File: src/rtl/onehot_scan_encoder_if.sv
// Handshake bundle between the scan encoder and its producer/consumer.
// The slave side is the encoder; the master side starts scans and accepts indices.
interface onehot_scan_encoder_if #(
    parameter int WIDTH = 16,
    parameter int IDX_W = 4
);
    logic             start;
    logic [WIDTH-1:0] vec_in;
    logic             out_ready;
    logic             idx_valid;
    logic [IDX_W-1:0] idx_out;
    logic             busy;
    logic             done;
    logic [IDX_W:0]   count;

    modport master (
        output start, vec_in, out_ready,
        input  idx_valid, idx_out, busy, done, count
    );

    modport slave (
        input  start, vec_in, out_ready,
        output idx_valid, idx_out, busy, done, count
    );
endinterface

File: src/rtl/onehot_scan_encoder.sv
// Sequential 16-to-4 encoder: captures a vector and emits the index of each set
// bit, lowest first, one per valid/ready handshake, then pulses done.
module onehot_scan_encoder #(
    parameter int WIDTH = 16,
    parameter int IDX_W = 4
) (
    input  logic                  clk,
    input  logic                  rst,
    onehot_scan_encoder_if.slave  bus
);

    typedef enum logic [1:0] {
        IDLE = 2'b00,
        SCAN = 2'b01,
        DONE = 2'b10
    } state_t;

    state_t           state_r;
    state_t           state_s;
    logic [WIDTH-1:0] shadow_r;
    logic [WIDTH-1:0] shadow_s;
    logic [IDX_W:0]   count_r;
    logic [IDX_W:0]   count_s;
    logic             valid_s;
    logic [IDX_W-1:0] lowest_s;

    function automatic logic [IDX_W-1:0] lowest_set(input logic [WIDTH-1:0] v);
        logic [IDX_W-1:0] idx;
        idx = {IDX_W{1'b0}};
        for (int i = WIDTH - 1; i >= 0; i--) begin
            if (v[i]) begin
                idx = i[IDX_W-1:0];
            end else begin
                idx = idx;
            end
        end
        return idx;
    endfunction

    assign valid_s  = (state_r == SCAN) && (shadow_r != {WIDTH{1'b0}});
    assign lowest_s = lowest_set(shadow_r);

    // Outputs decode straight from registered state so reset clears them at once.
    assign bus.idx_valid = valid_s;
    assign bus.idx_out   = valid_s ? lowest_s : {IDX_W{1'b0}};
    assign bus.busy      = (state_r == SCAN) || (state_r == DONE);
    assign bus.done      = (state_r == DONE);
    assign bus.count     = count_r;

    // Next-state logic: capture on start, strip one bit per accept, exit when empty.
    always_comb begin
        state_s  = state_r;
        shadow_s = shadow_r;
        count_s  = count_r;
        case (state_r)
            IDLE: begin
                if (bus.start) begin
                    shadow_s = bus.vec_in;
                    count_s  = {(IDX_W+1){1'b0}};
                    state_s  = SCAN;
                end else begin
                    state_s  = IDLE;
                end
            end
            SCAN: begin
                if (shadow_r == {WIDTH{1'b0}}) begin
                    state_s = DONE;
                end else if (bus.out_ready) begin
                    // x & (x-1) clears exactly the lowest set bit, i.e. the one on idx_out.
                    shadow_s = shadow_r & (shadow_r - {{(WIDTH-1){1'b0}}, 1'b1});
                    count_s  = count_r + {{IDX_W{1'b0}}, 1'b1};
                end else begin
                    state_s = SCAN;
                end
            end
            DONE: begin
                state_s = IDLE;
            end
            default: begin
                state_s = IDLE;
            end
        endcase
    end

    // State, shadow vector and accept counter registers.
    always_ff @(posedge clk or posedge rst) begin
        if (rst) begin
            state_r  <= IDLE;
            shadow_r <= {WIDTH{1'b0}};
            count_r  <= {(IDX_W+1){1'b0}};
        end else begin
            state_r  <= state_s;
            shadow_r <= shadow_s;
            count_r  <= count_s;
        end
    end

endmodule

File: src/flat_wrapper.sv
// flat-port wrapper written by rule: the top's interface ports become plain ports
module onehot_scan_encoder_flat 
#(
    parameter int WIDTH = 16,
    parameter int IDX_W = 4
)
  (clk, rst, bus_start, bus_vec_in, bus_out_ready, bus_idx_valid, bus_idx_out, bus_busy, bus_done, bus_count);
  onehot_scan_encoder_if #(.WIDTH(WIDTH), .IDX_W(IDX_W)) bus_i ();
  input  logic clk;
  input  logic rst;
  input wire logic [$bits(bus_i.start)-1:0] bus_start;
  input wire logic [$bits(bus_i.vec_in)-1:0] bus_vec_in;
  input wire logic [$bits(bus_i.out_ready)-1:0] bus_out_ready;
  output wire logic [$bits(bus_i.idx_valid)-1:0] bus_idx_valid;
  output wire logic [$bits(bus_i.idx_out)-1:0] bus_idx_out;
  output wire logic [$bits(bus_i.busy)-1:0] bus_busy;
  output wire logic [$bits(bus_i.done)-1:0] bus_done;
  output wire logic [$bits(bus_i.count)-1:0] bus_count;
  assign bus_i.start = bus_start;
  assign bus_i.vec_in = bus_vec_in;
  assign bus_i.out_ready = bus_out_ready;
  assign bus_idx_valid = bus_i.idx_valid;
  assign bus_idx_out = bus_i.idx_out;
  assign bus_busy = bus_i.busy;
  assign bus_done = bus_i.done;
  assign bus_count = bus_i.count;
  onehot_scan_encoder #(.WIDTH(WIDTH), .IDX_W(IDX_W)) u_core (.clk(clk), .rst(rst), .bus(bus_i));
endmodule
File: config.mk
export PLATFORM = asap7
export DESIGN_NAME = onehot_scan_encoder_flat
export DESIGN_NICKNAME = d
export VERILOG_FILES = /design/src/rtl/onehot_scan_encoder_if.sv /design/src/rtl/onehot_scan_encoder.sv /design/src/flat_wrapper.sv
export SDC_FILE = /design/constraint.sdc
export NUM_CORES = 1
export LEC_CHECK = 0
export BUFFER_PORTS_ARGS = -buffer_cell BUFx2_ASAP7_75t_R
export CORE_MARGIN = 2
export CORE_UTILIZATION = 45
export CORNER = TC
export DETAILED_ROUTE_END_ITERATION = 8
export PLACE_DENSITY = 0.68
export REMOVE_ABC_BUFFERS = 1
export SKIP_CTS_REPAIR_TIMING = 1
export SYNTH_ARGS = -nofsm -noshare
export SYNTH_HDL_FRONTEND = slang
export SYNTH_SLANG_ARGS = --single-unit
File: constraint.sdc
# times in ps, capacitances in fF
create_clock -name clk -period 370 [get_ports clk]
set_input_delay 18.5 -clock clk [delete_from_list [all_inputs] [get_ports clk]]
set_output_delay 18.5 -clock clk [all_outputs]
set_load 0.5 [all_outputs]
==> Yosys cells after proc, flatten, opt, wreduce, memory -nomap -nowiden <==
Cells that the tools add are included.
{ "word_totals": {"word_cells": 48, "in_bits": 20, "register_bits": 23, "output_inout_bits": 12} }
{ "classes": {"eq_ne": 6, "n_addsub": 2, "bitwise_logic": 1, "n_reduce_logical": 7, "muxes": 29} }
{ "op_table": {"columns": ["cell", "count"], "rows": [
  ["4-bit two-way mux", 17],
  ["16-bit two-way mux", 3],
  ["16-bit case mux with 2 select lines", 1],
  ["16-bit AND", 1],
  ["16-bit zero test", 1],
  ["16-bit nonzero test", 1],
  ["16-bit by 1-bit subtractor with 16-bit output, second input constant", 1],
  ["5-bit two-way mux", 3],
  ["5-bit case mux with 2 select lines", 1],
  ["2-bit inequality test, second input constant", 3],
  ["5-bit by 1-bit adder with 5-bit output, second input constant", 1],
  ["2-bit two-way mux", 2],
  ["2-bit case mux with 2 select lines", 1],
  ["4-bit AND reduction", 1],
  ["3-bit inequality test, second input constant", 1],
  ["2-bit by 1-bit equality test with 1-bit output, second input constant", 1],
  ["2-bit equality test, second input constant", 1],
  ["2-bit zero test", 1],
  ["2-bit nonzero test", 1],
  ["1-bit logical AND", 1],
  ["1-bit logical OR", 1],
  ["1-bit two-way mux", 1]
]} }

==> Longest topological paths before layout <==
Gate-level depths: netlist (run 1).
{ "logic_depth": {"depth_word": 17, "mapped_depth": 6, "mapped_depth_nobuf": 5} }

==> Least setup slack after synthesis (run 1) <==
OpenSTA, ideal clock, no wires.
{ "synth_path": {"kind": "reg2reg", "start": "reg u_core.shadow_r[10]", "end": "reg u_core.count_r[1], in the netlist u_core.bus.count[1]", "path_stages_with_launch": 6, "period_less_slack_ps": 275.3, "t_arrival_ps": 250.7, "slack_ps": 94.7, "path_cell_list": "DFFASRHQNx1 AND4x2 AND4x2 AOI211x1 AND3x1 NOR3x1"} }
{ "synth_between": {"elab_chain_cells": 3} }
{ "synth_lines": {"columns": ["element", "line_no", "rtl"], "rows": [
  ["start, declared", "onehot_scan_encoder.sv:20", "logic [WIDTH-1:0] shadow_r;"],
  ["start signal, assigned", "onehot_scan_encoder.sv:89", "shadow_r <= {WIDTH{1'b0}};"],
  ["start signal, assigned", "onehot_scan_encoder.sv:93", "shadow_r <= shadow_s;"],
  ["16-bit zero test", "onehot_scan_encoder.sv:66", "if (shadow_r == {WIDTH{1'b0}}) begin"],
  ["2-bit inequality test (no line)", null, null],
  ["4-bit AND reduction (no line)", null, null],
  ["end signal, assigned", "onehot_scan_encoder.sv:90", "count_r <= {(IDX_W+1){1'b0}};"],
  ["end signal, assigned", "onehot_scan_encoder.sv:94", "count_r <= count_s;"],
  ["end, declared", "onehot_scan_encoder.sv:22", "logic [IDX_W:0] count_r;"]
]} }
No other way between the ends.
A chain may end at the register's enable or synchronous reset.

==> Final worst setup path (run 1) <==
{ "layout_path": {"start": "reg u_core.shadow_r[10]", "end": "out bus_idx_out[0]"} }
{ "layout_between": {"elab_chain_cells": 12, "word_cells_on_any_way": 14} }
{ "layout_lines": {"columns": ["element", "line_no", "rtl"], "rows": [
  ["4-bit two-way mux (11 in series)", "onehot_scan_encoder.sv:31", "if (v[i]) begin"],
  ["4-bit two-way mux (*)", "onehot_scan_encoder.sv:45", "assign bus.idx_out = valid_s ? lowest_s : {IDX_W{1'b0}};"],
  ["end, declared", "flat_wrapper.sv:15", "output wire logic [$bits(bus_i.idx_out)-1:0] bus_idx_out;"]
]} }
Mark *: on every way between the ends. The rest lies on a longest branch, timed or not.

==> results by stage, run 1 <==
Floorplanning:
- The number of ports placed on the die boundary is 32.
- The die covers 117 um^2.
- In this run the core area contains 24 standard-cell rows.
- The core outline area is 43.7 um^2.
- The starting utilization of the core area is 48.0%.
- The die boundary width is 10.8 um.
- From bottom edge to top edge, the die measures 10.8 um.

Worst setup path:
- The element type at the critical path end is an output pin.
- The required time at the endpoint of the critical path is 352 ps.
- The depth of the most critical reg-to-reg path is 5.
- STA classifies the critical path startpoint as a register.
- The maximum fanout count along the critical path is 7.
- The reg-to-reg startpoint is u_core.shadow_r[10].
- The worst register-to-register path ends at u_core.bus.count[1].
- By startpoint and endpoint, the worst setup path is classified as register to output pin.
- Data on the critical path arrives at its endpoint at 337 ps.
- The reg-to-reg setup timing slack is 79 ps.

Placed design:
- Routability-driven placement finished with a final weighted congestion of 0.521.
- The number of input and output port buffers inserted is 31.
- Prior to clock tree synthesis, the placed netlist has a worst setup slack of 77.5 ps.
- Summing all placed instances gives a cell area of 25.6 um^2.
- Detailed placement ended at an HPWL of 368 um.

Hold path:
- In this run the most critical hold path is launched from bus_vec_in[12].
- The destination of the worst hold path is u_core.shadow_r[12].
- Along the worst hold path, the cell count comes to 4.
- The path class of the tightest hold or removal check is primary input to register.

Power:
- The worst ir drop on vdd is 2110 uV.
- The cell area power density is 12100 mW/mm^2.
- For this design the static power due to leakage is 18.3 nW.
- Summing internal, switching and leakage power gives 0.332 mW.

Clock tree:
- The clock latency on the worst-skew pair is 51 ps.
- The buffer depth of the longest clock path is 2.
- After clock tree synthesis, the clock-pin slew on the worst setup and hold paths is 42 ps.
- The total CTS buffers is 3.
- The number of sinks on the clock net is 23.
- The TritonCTS clock tree is done.
- The deepest level of the CTS H-tree is 1.
- In this run the clock root is driven by a BUFx2_ASAP7_75t_R.

Route:
- The first detailed-routing pass ran for 2 iterations.
- After detailed routing, the total wire length is 465 um.
- After detailed routing, the average wire length per cell comes to 1.67 um.
- Using the TritonRoute via totals, the vias-per-cell ratio works out to 6.20.
- Wire segments on M4 add up to 40 um in the final route.
- The overall via count from detail_route is 1723.
- The post-route M2 wirelength is 174 um.
- The count of nets left with antenna violations after detail routing is 0.
- The M3 wire length is 216 um.
- After detailed routing, the number of remaining DRC violations is 0.
- After the first detailed-routing iteration, the DRC count stood at 24.

STA:
- Setup repair after global routing left no endpoint under its margin.
- The timing-limited maximum frequency is 2810 MHz.
- Dividing the final minimum period by the clock period gives 96.0%.
- The worst path needs 355 ps of the cycle, external delays included.
- Clock skew on the completed layout was measured at 6.04 ps.
- Headroom to the max-slew limit came out at 35.6%.
- The setup violation total in the final timing report is 0.
- At the pin with the least slew margin, the transition time is 206 ps.
- The final worst-path setup slack is 14.7 ps.
- The total count of hold-check failures in the final report is 0.
- In the final timing run, aggregate negative setup slack is 0 ps.
- The number of pins with negative max-slew slack in the final report came to 0.

Synth:
- The mapped netlist covers 21.0 um^2.
- The proportion of synthesized flip-flops having asynchronous set or reset is 100%.
- The number of register bits inferred by synthesis is 23.
- After synthesis, the most frequently instantiated cells are DFFASRHQNx1_ASAP7_75t_R, INVx1_ASAP7_75t_R, NOR2x1_ASAP7_75t_R.
- In the post-synthesis netlist, the biggest area contributors are DFFASRHQNx1_ASAP7_75t_R, NOR2x1_ASAP7_75t_R, AOI211x1_ASAP7_75t_R.
- The total of warnings raised by yosys is 1.
- The most used standard cell by instance count after synthesis is DFFASRHQNx1_ASAP7_75t_R.
- The library cell with the largest summed area after synthesis is DFFASRHQNx1_ASAP7_75t_R.
- After synthesis, the netlist uses 25 different library cells.
- In this run the biggest area consumer among cell types represents 41.6% of the synthesized area.
- In the synthesized netlist, the number of instances is 153.
- Among all flip-flop cells after synthesis, the most frequent one is DFFASRHQNx1_ASAP7_75t_R.
- The average instance in the mapped netlist occupies 0.137 um^2.
- The post-synthesis sequential area ratio is 41.6%.

Global routing:
- The global-route usage over all layers is 4.96%.
- The first global-routing pass estimated 734 um of wire.
- The largest net degree at the start of global routing is 24.
- The via count of the first global-routing pass is 1549.
- The global route total overflow is 0.

Layout:
- The sequential cell area in the final layout is 8.72 um^2.
- Of the cells placed in the final design, the portion with a size suffix greater than 1 is 37.4%.
- With fillers left out, the area of the finished cells amounts to 27.5 um^2.
- At the end of the flow, the number of nets in the layout was 251.
- The area occupied by multi-input gates is 11.1 um^2.
- Compared with the post-synthesis result, the final layout area differs by 31.1%.
- The antenna diode count is 0.
- The total of fill cells in the finished design is 239.

Status:
- The run finished with clean final reports.

Job:
- Max-cap violations in this run came to 0.
[registers in the layout (all words and copies together), names as in the netlist]
register,cells
u_core.shadow_r,16
u_core.bus.count,5
u_core.state_r,2
[cell families after synthesis]
group                  after synthesis  synth area share, %
flip-flops                          23                 41.6
AO/OA/AOI/OAI                       38                 22.5
buffers and inverters               24                 5.42
AND/OR/NAND/NOR                     67                 30.3
other                                1                0.208
[where the power goes]
group / internal [mW] / total (mW) / switching [mW]
Combinational: 0.0852 / 0.152 / 0.0663
Clock: 0.0197 / 0.0429 / 0.0232
Sequential: 0.102 / 0.137 / 0.0352
Total: 0.207 / 0.332 / 0.125
[worst max path at each step]
stage | slack [ps] | endpoint | cells after the start | from
4_1_cts | 13 | bus_idx_out[0] | 5 | u_core.shadow_r[10]
3_5_place_dp | 78 | bus_idx_out[0] | 5 | u_core.shadow_r[10]
6_report | 15 | bus_idx_out[0] | 5 | u_core.shadow_r[10]
2_1_floorplan | 56 | u_core.shadow_r[15] | 5 | u_core.state_r[0]
5_1_grt | 3 | bus_idx_out[0] | 5 | u_core.shadow_r[10]
3_3_place_gp | 82 | bus_idx_out[0] | 5 | u_core.shadow_r[10]
[routing by layer]
layer | GRT usage (%) | part of all wire [%] | vias up
M5 | 2.21 | 7.3 | 0
M1 | - | - | 672
M3 | 9.58 | 46 | 94
M6 | 0 | 0 | 0
M4 | 1.86 | 8.6 | 24
M2 | 10.6 | 37 | 933
M7 | 0 | 0 | -
[per-stage QoR]
step                hold WS, ps  utilization, %  instances
global placement           43.3            58.4        253
detailed placement         43.8            58.4        253
floorplan                  24.7               -        172
finish                     2.23            62.9        278
global route               1.26            62.9        278
CTS                       -19.2            59.4        257
[final cells by class]
type                       instances  share of cell area [%]
clock buffer                       4                    1.54
sequential                        23                    31.7
multi-input combinational        105                    40.3
tie                               23                    3.66
timing repair buffer              54                    14.4
tap                               48                    5.09
inverter                          21                    3.34
[cell usage in the layout, fill, tap and decap left out, types with 4 or more instances in the layout]
cell type,netlist,routed
AND4x1_ASAP7_75t_R,5,5
AOI21x1_ASAP7_75t_R,4,4
DFFASRHQNx1_ASAP7_75t_R,23,23
NOR2x1_ASAP7_75t_R,17,17
TIEHIx1_ASAP7_75t_R,1,23
OAI21x1_ASAP7_75t_R,4,4
OA21x2_ASAP7_75t_R,6,6
AND4x2_ASAP7_75t_R,6,6
AND3x1_ASAP7_75t_R,10,10
AOI211x1_ASAP7_75t_R,6,6
AND2x2_ASAP7_75t_R,9,9
AO21x1_ASAP7_75t_R,7,7
BUFx2_ASAP7_75t_R,3,55
NAND2x1_ASAP7_75t_R,9,9
INVx1_ASAP7_75t_R,21,21
OA211x2_ASAP7_75t_R,5,5
AO221x1_ASAP7_75t_R,4,4
[worst max-delay path, cell delays in order, from the launching register on]
cell                     delay (ps)
DFFASRHQNx1_ASAP7_75t_R          83
AND4x2_ASAP7_75t_R               55
AND4x2_ASAP7_75t_R               45
NOR3x1_ASAP7_75t_R               32
OA211x2_ASAP7_75t_R              50
BUFx2_ASAP7_75t_R                20
Note: power is estimated with default switching activity, not from simulation.
==> inputs of run 2 (changes only) <==
==> constraint.sdc (replaced) <==
# times in ps, capacitances in fF
create_clock -name clk -period 370 [get_ports clk]
set_input_delay 18.5 -clock clk [delete_from_list [all_inputs] [get_ports clk]]
set_output_delay 18.5 -clock clk [all_outputs]
set_load 2 [all_outputs]
==> run 2 against run 1 <==
Against the previous run: the flow now finishes with violations (negative hold slack); power down 0.38%; first-iteration DRC count decreased by 25%; clock power shrank 23%; cell count down 2.2%; combinational power up 5%; largest cell class unchanged; largest power group unchanged.
==> results by stage, run 2 (synthesis gave the netlist of run 1 again) <==
Worst setup path:
- In this design, the largest share of critical-path delay is due to simple AND/OR/NAND/NOR gates.
- The required time at the endpoint of the critical path is 352 ps (about the same).
- The maximum fanout count along the critical path was 7 (unchanged).
- The worst endpoint data arrival time is 340 ps (+3 ps).
- The highest cell delay on the worst timing path is 81 ps (-2 ps).
- The largest individual stage delay along the critical path comes from the cell DFFASRHQNx1_ASAP7_75t_R.
- The kind of start point of the critical path is a register.
- The worst setup path category is register to output pin.
- STA classifies the critical path endpoint as an output pin.
- The depth of the most critical reg-to-reg path is 5 (unchanged).
- The reg-to-reg setup timing slack came to 71 ps (-8 ps).
- The end of the worst register-to-register path is u_core.bus.count[1].
- The most critical setup path has its startpoint at u_core.shadow_r[10].
- The most prevalent standard cell on the critical path is AND4x2_ASAP7_75t_R.
- The critical path ends at bus_idx_out[0].
- The startpoint identified for the worst register-to-register timing path is u_core.shadow_r[10].
- Traced cell by cell, the critical path runs through AND4x2 > AND4x2 > NOR3x1 > OA211x2 > BUFx2.
- The number of buffers and inverters on the critical path is 1 (unchanged).
- The number of gates on the worst path with buffers counted is 5 (unchanged).

Placed design:
- The final weighted congestion in routability-driven placement is 0.516 (-0.98%).
- The number of input and output port buffers inserted was 31 (unchanged).
- The number of cells after detailed placement is 253 (unchanged).
- The post-place instance area was 25.6 um^2 (unchanged).
- The half-perimeter wire length after placement was 372 um (+1.3%).

Layout:
- The layout cell share with drive strength beyond 1 is 35.7% (-1.7 points).
- The most common cell after layout, fill and taps aside is BUFx2_ASAP7_75t_R.
- The flip-flop count of the largest register after layout is 16 (unchanged).
- The post-route non-filler standard cell count was 272 (-2.2%).
- The number of nets in the final layout is 245 (-2.4%).
- The utilization after layout was 61.6% (-1.3 points).
- Relative to the synthesized area, the layout overhead comes to 28.4%.
- The antenna diode count is 0 (unchanged).
- In the layout the commonest cells are BUFx2_ASAP7_75t_R, DFFASRHQNx1_ASAP7_75t_R, TIEHIx1_ASAP7_75t_R, INVx1_ASAP7_75t_R, NOR2x1_ASAP7_75t_R.
- The finished layout cell area is 26.9 um^2 (-2.1%).
- The largest register by flop count is u_core.shadow_r.

Status:
- The final reports fail on negative hold slack.
- The run finished, with violations left.

Route:
- The number of violations reported at the end of detailed-routing iteration 0 is 18 (-25%).
- The total wirelength of the detailed-routed design is 464 um (-0.22%).
- The routed wire length per instance is 1.71 um (+2.0%).
- The number of vias per cell is 6.22 (+0.31%).
- The number of search-and-repair iterations in the first detailed-routing pass was 2 (unchanged).
- The number of remaining DRC errors is 0 (unchanged).
- The overall via count from detail_route is 1691 (-1.9%).
- The count of nets left with antenna violations after detail routing came to 0 (unchanged).

Global routing:
- The M3 demand-to-capacity share in global routing came to 9.96% (+0.38 points).
- The global route total overflow is 0 (unchanged).
- The via count of the first global-routing pass is 1523 (-1.7%).
- The global-route usage over all layers is 4.96% (-0.0052 points).
- The global routing stage identified its most utilized layer as M2.
- The M4 layer usage reported by global route is 1.69% (-0.18 points).
- The largest net degree at the start of global routing is 24 (unchanged).
- The M2 track utilization from global routing is 10.5% (-0.053 points).
- The first-pass GRT wire length is 742 um (+1.1%).

STA:
- The setup TNS is 0 ps (unchanged).
- The setup violation total in the final timing report is 0 (unchanged).
- The transition at the pin with the smallest max-transition slack is 204 ps (-1.79 ps).
- The timing-limited maximum frequency is 2790 MHz (-0.86%).
- The number of pins with negative max-slew slack in the final report is 0 (unchanged).
- The total count of hold-check failures in the final report is 1 (+1).
- The worst clock skew is 4.10 ps (-1.94 ps).
- The worst max-slew margin expressed relative to the limit is 36.2% (+0.56 points).
- The final critical-path required period was 358 ps (+3.09 ps).
- Setup repair after global routing left no endpoint under its margin.
- The final-layout worst hold slack was -0.533 ps (-2.76 ps).
- The period utilization is 96.9% (+0.83 points).

Power:
- The leakage component of the power is 17.6 nW (-3.6%).
- The worst ir drop on vdd is 2230 uV (+5.9%).
- The cell area power density is 12300 mW/mm^2 (+1.7%).

Floorplanning:
- The floorplan row count came to 24 (unchanged).
- The core outline area came to 43.7 um^2 (unchanged).
- The starting utilization of the core area is 48.0% (unchanged).
- The die boundary height is 10.8 um (unchanged).
- The number of ports placed on the die boundary is 32 (unchanged).
- The area enclosed by the die boundary was 117 um^2 (unchanged).
- The die boundary width is 10.8 um (unchanged).

Hold path:
- The worst hold path depth is 4 (unchanged).
- In this run the worst hold path is classified as primary input to register.

Clock tree:
- In this run the clock root is driven by a BUFx2_ASAP7_75t_R.
- The total CTS buffers is 3 (unchanged).
- The deepest level of the CTS H-tree was 1 (unchanged).
- The clock latency on the worst-skew pair is 49 ps (-2 ps).
- The buffer depth of the longest clock path is 2 (unchanged).
- The TritonCTS clock tree is done.
- The number of sinks on the clock net was 23 (unchanged).
- The register clock-pin slew on the reported worst setup and hold paths is 38 ps (-4 ps).

Job:
- The count of maximum capacitance violations was 0 (unchanged).
run 2: cell types whose count changed in the layout (fill, tap and decap cells not counted), sizes merged:
| cell | before | now |
|---|---|---|
| BUF | 58 | 52 |
run 2: through the flow:
| step | setup slack (ps) | total power, mW |
|---|---|---|
| final | 11.6 | 0.330 |
| after global routing | 0.379 | 0.346 |
| after CTS | 11.8 | 0.330 |
| after detailed placement | 73.9 | 0.298 |
| after global placement | 78.9 | 0.296 |
| after floorplan | 56.4 | 0.258 |
run 2: worst min-delay path by stage:
| stage | from | endpoint |
|---|---|---|
| detailed placement | bus_vec_in[0] | u_core.shadow_r[0] |
| global route | bus_vec_in[12] | u_core.shadow_r[12] |
| global placement | bus_vec_in[7] | u_core.shadow_r[7] |
| finish | bus_vec_in[6] | u_core.shadow_r[6] |
| floorplan | bus_vec_in[2] | u_core.shadow_r[2] |
| CTS | bus_vec_in[0] | u_core.shadow_r[0] |
run 2: layout make-up:
type / instances / area [um^2]
Fill cell: 257 / 16.8
Tie cell: 23 / 1.01
Timing Repair Buffer: 48 / 3.53
Inverter: 21 / 0.919
Sequential cell: 23 / 8.72
Multi-Input combinational cell: 105 / 11.1
Clock buffer: 4 / 0.292
Tap cell: 48 / 1.40
run 2: metal layers:
metal | vias to the layer above | routed length, um
M1 | 660 | -
M3 | 100 | 227
M6 | 0 | 0
M2 | 908 | 165
M4 | 23 | 45
M5 | 0 | 26
M7 | - | 0
run 2: worst min-delay path, stage by stage:
cell and delay (ps):
BUFx2_ASAP7_75t_R 16, NOR2x1_ASAP7_75t_R 10, AO221x1_ASAP7_75t_R 17, INVx1_ASAP7_75t_R 8
run 2: power breakdown:
part / switching [mW] / internal (mW) / leakage, nW
combinational: 0.0755 / 0.0848 / 13.4
clock: 0.0221 / 0.0111 / 0.273
sequential: 0.0349 / 0.102 / 3.94
total: 0.132 / 0.198 / 17.6
==> inputs of run 3 (changes only) <==
Settings changed: ABC_AREA set to 1.
==> run 3 against run 2 <==
Against the previous run: the flow now finishes without violations; highest routed layer unchanged; cell count up 7.0%; sequential share of layout area is 2.2 points lower; via count fell by 2.1%; count of clock-buffer cells in the layout did not move; synthesized cell count up 9.8%; critical path depth up 1; first-iteration DRC count is 78% higher; combinational power grew 23%.
==> results by stage, run 3 <==
Status:
- The run finished with clean final reports.

Synth:
- For this run, the leading register cell type out of synthesis is DFFASRHQNx1_ASAP7_75t_R.
- The post-synthesis instance total is 168 (+9.8%).
- The count of different cell masters after synthesis is 30 (+20%).
- The commonest cells after synthesis are INVx1_ASAP7_75t_R, DFFASRHQNx1_ASAP7_75t_R, NOR2x1_ASAP7_75t_R.
- The cell area after technology mapping came to 22.7 um^2 (+8.1%).
- Yosys instantiated no cell more often than INVx1_ASAP7_75t_R.
- The post-synthesis average cell area is 0.135 um^2 (-1.5%).
- The number of register bits inferred by synthesis is 23 (unchanged).
- The post-synthesis sequential area ratio is 38.4% (-3.1 points).
- The largest total area in the synthesized netlist belongs to DFFASRHQNx1_ASAP7_75t_R.
- The area share of the leading cell type in the synthesized netlist was 38.4% (-3.1 points).
- The total of warnings raised by yosys is 1 (unchanged).
- The proportion of synthesized flip-flops having asynchronous set or reset is 100% (unchanged).
- Sorting the synthesized cells by area gives the leading types as DFFASRHQNx1_ASAP7_75t_R, NOR2x1_ASAP7_75t_R, OAI21x1_ASAP7_75t_R.

Route:
- The number of vias per cell is 5.69 (-8.5%).
- The total wirelength of the detailed-routed design is 450 um (-3.0%).
- The number of remaining DRC errors is 0 (unchanged).
- The post-route M2 wirelength is 189 um (+15%).
- The M3 wire length is 211 um (-7.0%).
- The total M4 wirelength after detailed routing is 30 um (-33%).
- The number of violations reported at the end of detailed-routing iteration 0 is 32 (+14).
- The routed wire length per instance is 1.55 um (-9.3%).
- The number of search-and-repair iterations in the first detailed-routing pass is 3 (+1).
- The count of nets left with antenna violations after detail routing is 0 (unchanged).
- The overall via count from detail_route is 1656 (-2.1%).

STA:
- The number of pins with negative max-slew slack in the final report is 0 (unchanged).
- The setup violation total in the final timing report is 0 (unchanged).
- The final critical-path required period is 324 ps (-34.5 ps).
- The worst clock skew is 4.74 ps (+0.640 ps).
- Setup repair after global routing left no endpoint under its margin.
- The period utilization was 87.5% (-9.3 points).
- The timing-limited maximum frequency is 3090 MHz (+11%).
- The total count of hold-check failures in the final report was 0 (-1).
- The transition at the pin with the smallest max-transition slack is 200 ps (-3.92 ps).
- The setup TNS is 0 ps (unchanged).
- The worst max-slew margin expressed relative to the limit is 37.4% (+1.2 points).

Power:
- The worst ir drop on vdd is 2360 uV (+5.7%).
- The cell area power density is 12900 mW/mm^2 (+5.6%).
- The leakage component of the power is 19.3 nW (+9.4%).

Layout:
- The flip-flop count of the largest register after layout is 16 (unchanged).
- In the layout the commonest cells are BUFx2_ASAP7_75t_R, INVx1_ASAP7_75t_R, DFFASRHQNx1_ASAP7_75t_R, TIEHIx1_ASAP7_75t_R, NOR2x1_ASAP7_75t_R.
- The largest register by flop count is u_core.shadow_r.
- The number of nets in the final layout is 262 (+6.9%).
- The layout cell share with drive strength beyond 1 came to 38.2% (+2.5 points).
- The post-route non-filler standard cell count was 291 (+7.0%).
- The antenna diode count is 0 (unchanged).
- The growth of design area from synthesis to finish is 27.3%.
- The library cell used most frequently in the layout, excluding fill and tap cells, is BUFx2_ASAP7_75t_R.

Floorplanning:
- The floorplan row count is 25 (+4.2%).
- The die boundary width is 11.1 um (+2.5%).
- The core outline area came to 47.4 um^2 (+8.3%).
- The die boundary height is 11.1 um (+2.5%).
- The area enclosed by the die boundary is 123 um^2 (+5.1%).
- The number of ports placed on the die boundary came to 32 (unchanged).
- The starting utilization of the core area is 47.9% (-0.092 points).

Worst setup path:
- STA classifies the critical path endpoint as an output pin.
- The worst endpoint data arrival time is 305 ps (-35 ps).
- The worst setup path is of the register to output pin kind.
- The required time at the endpoint of the critical path is 352 ps (about the same).
- The worst setup path is launched from a register.
- The maximum fanout count along the critical path was 8 (+1).

Global routing:
- The first-pass GRT wire length came to 742 um (unchanged).
- The via count of the first global-routing pass was 1512 (-0.72%).
- The global route total overflow is 0 (unchanged).
- The largest net degree at the start of global routing came to 27 (+13%).
- The global-route usage over all layers is 4.57% (-0.39 points).

Job:
- The count of maximum capacitance violations was 0 (unchanged).

Placed design:
- The half-perimeter wire length after placement is 366 um (-1.6%).
- The number of input and output port buffers inserted came to 31 (unchanged).
- The final weighted congestion in routability-driven placement is 0.535 (+3.7%).
- The number of cells after detailed placement was 267 (+5.5%).

Clock tree:
- The register clock-pin slew on the reported worst setup and hold paths is 41 ps (+3 ps).
- The TritonCTS clock tree is done.
- The clock latency on the worst-skew pair came to 50 ps (about the same).
- The total CTS buffers is 3 (unchanged).
- Clock tree synthesis selected as its root buffer the cell BUFx2_ASAP7_75t_R.
- The deepest level of the CTS H-tree was 1 (unchanged).
- The number of sinks on the clock net is 23 (unchanged).
- The buffer depth of the longest clock path is 2 (unchanged).

Hold path:
- The min-delay analysis places its worst path in the category primary input to register.
==> run 3: changes by cell type in the layout (fill, tap and decap cells not counted), sizes merged, moves of 3 or more <==
cell	delta
AND4	-10
INV	+9
NAND2	+6
OAI21	+6
NOR2	+5
AO221	-4
AOI21	+3
AOI211	-3
AOI221	+3
BUF	+3
OA211	-3
XOR2	+3
==> run 3: final timing paths <==
check | from | end | slack [ps] | cells after the start
worst max-delay path | u_core.state_r[1] | bus_idx_out[2] | 46 | 6
worst min-delay path | bus_vec_in[15] | u_core.shadow_r[15] | 0.06 | 4
worst max register to register | u_core.shadow_r[9] | u_core.shadow_r[1] | 73 | 8
worst min register to register | u_core.shadow_r[4] | u_core.shadow_r[5] | 59 | 1
max in group asynchronous | rst | u_core.shadow_r[8] | 323 | 2
min in group asynchronous | rst | u_core.bus.count[0] | 11 | 2
==> run 3: cells by family (layout without fill, tap and decap cells) <==
| group | after synthesis | after routing | share of synthesized area, % |
|---|---|---|---|
| and+or+nand+nor | 65 | 65 | 28.3 |
| AOI/OAI and AO/OA | 41 | 41 | 22.3 |
| buffers and inverters | 34 | 85 | 7.97 |
| DFF | 23 | 23 | 38.4 |
| xor gates and xnor gates | 4 | 4 | 2.83 |
| other | 1 | 23 | 0.193 |
==> run 3: report_power, final <==
| part | total [mW] | switching [mW] | internal (mW) |
|---|---|---|---|
| Combinational | 0.197 | 0.0994 | 0.0978 |
| Sequential | 0.134 | 0.0343 | 0.0995 |
| Clock | 0.0427 | 0.0230 | 0.0197 |
| Total | 0.374 | 0.157 | 0.217 |
==> run 3: cell type report <==
class / instances / area (um^2)
timing repair buffer: 51 / 3.72
multi-input combinational: 110 / 12.1
clock buffer: 4 / 0.423
fill: 266 / 18.5
tie: 23 / 1.01
inverter: 30 / 1.44
sequential: 23 / 8.72
tap: 50 / 1.46
==> run 3: through the flow <==
stage / instance area [um^2] / setup WS, ps / power [mW] / utilization, % / hold slack (ps)
finish: 28.9 / 46.1 / 0.374 / 61.0 / 0.0646
global placement: 27.0 / 77.9 / 0.329 / 57.0 / 42.7
floorplan: 23.3 / 90.7 / 0.293 / - / 24.4
CTS: 27.4 / 45.4 / 0.373 / 57.9 / -20.0
global route: 28.9 / 32.4 / 0.390 / 61.0 / 0.881
detailed placement: 27.0 / 77.1 / 0.331 / 57.0 / 43.5
==> run 3: critical path, stage by stage (launching register included) <==
cell and delay [ps]:
DFFASRHQNx1_ASAP7_75t_R 79, INVx1_ASAP7_75t_R 19, NOR2x1_ASAP7_75t_R 32, INVx2_ASAP7_75t_R 34, NOR2x2_ASAP7_75t_R 26, OA211x2_ASAP7_75t_R 41
BUFx2_ASAP7_75t_R 23
==> run 3: metal layers <==
| layer | GRT usage, % | part of all wire, % | vias up |
|---|---|---|---|
| M5 | 1.78 | 4.2 | 0 |
| M1 | - | - | 666 |
| M6 | 0 | 0 | 0 |
| M2 | 10.5 | 42 | 909 |
| M4 | 1.57 | 6.7 | 20 |
| M3 | 8.44 | 47 | 61 |
| M7 | 0 | 0 | - |
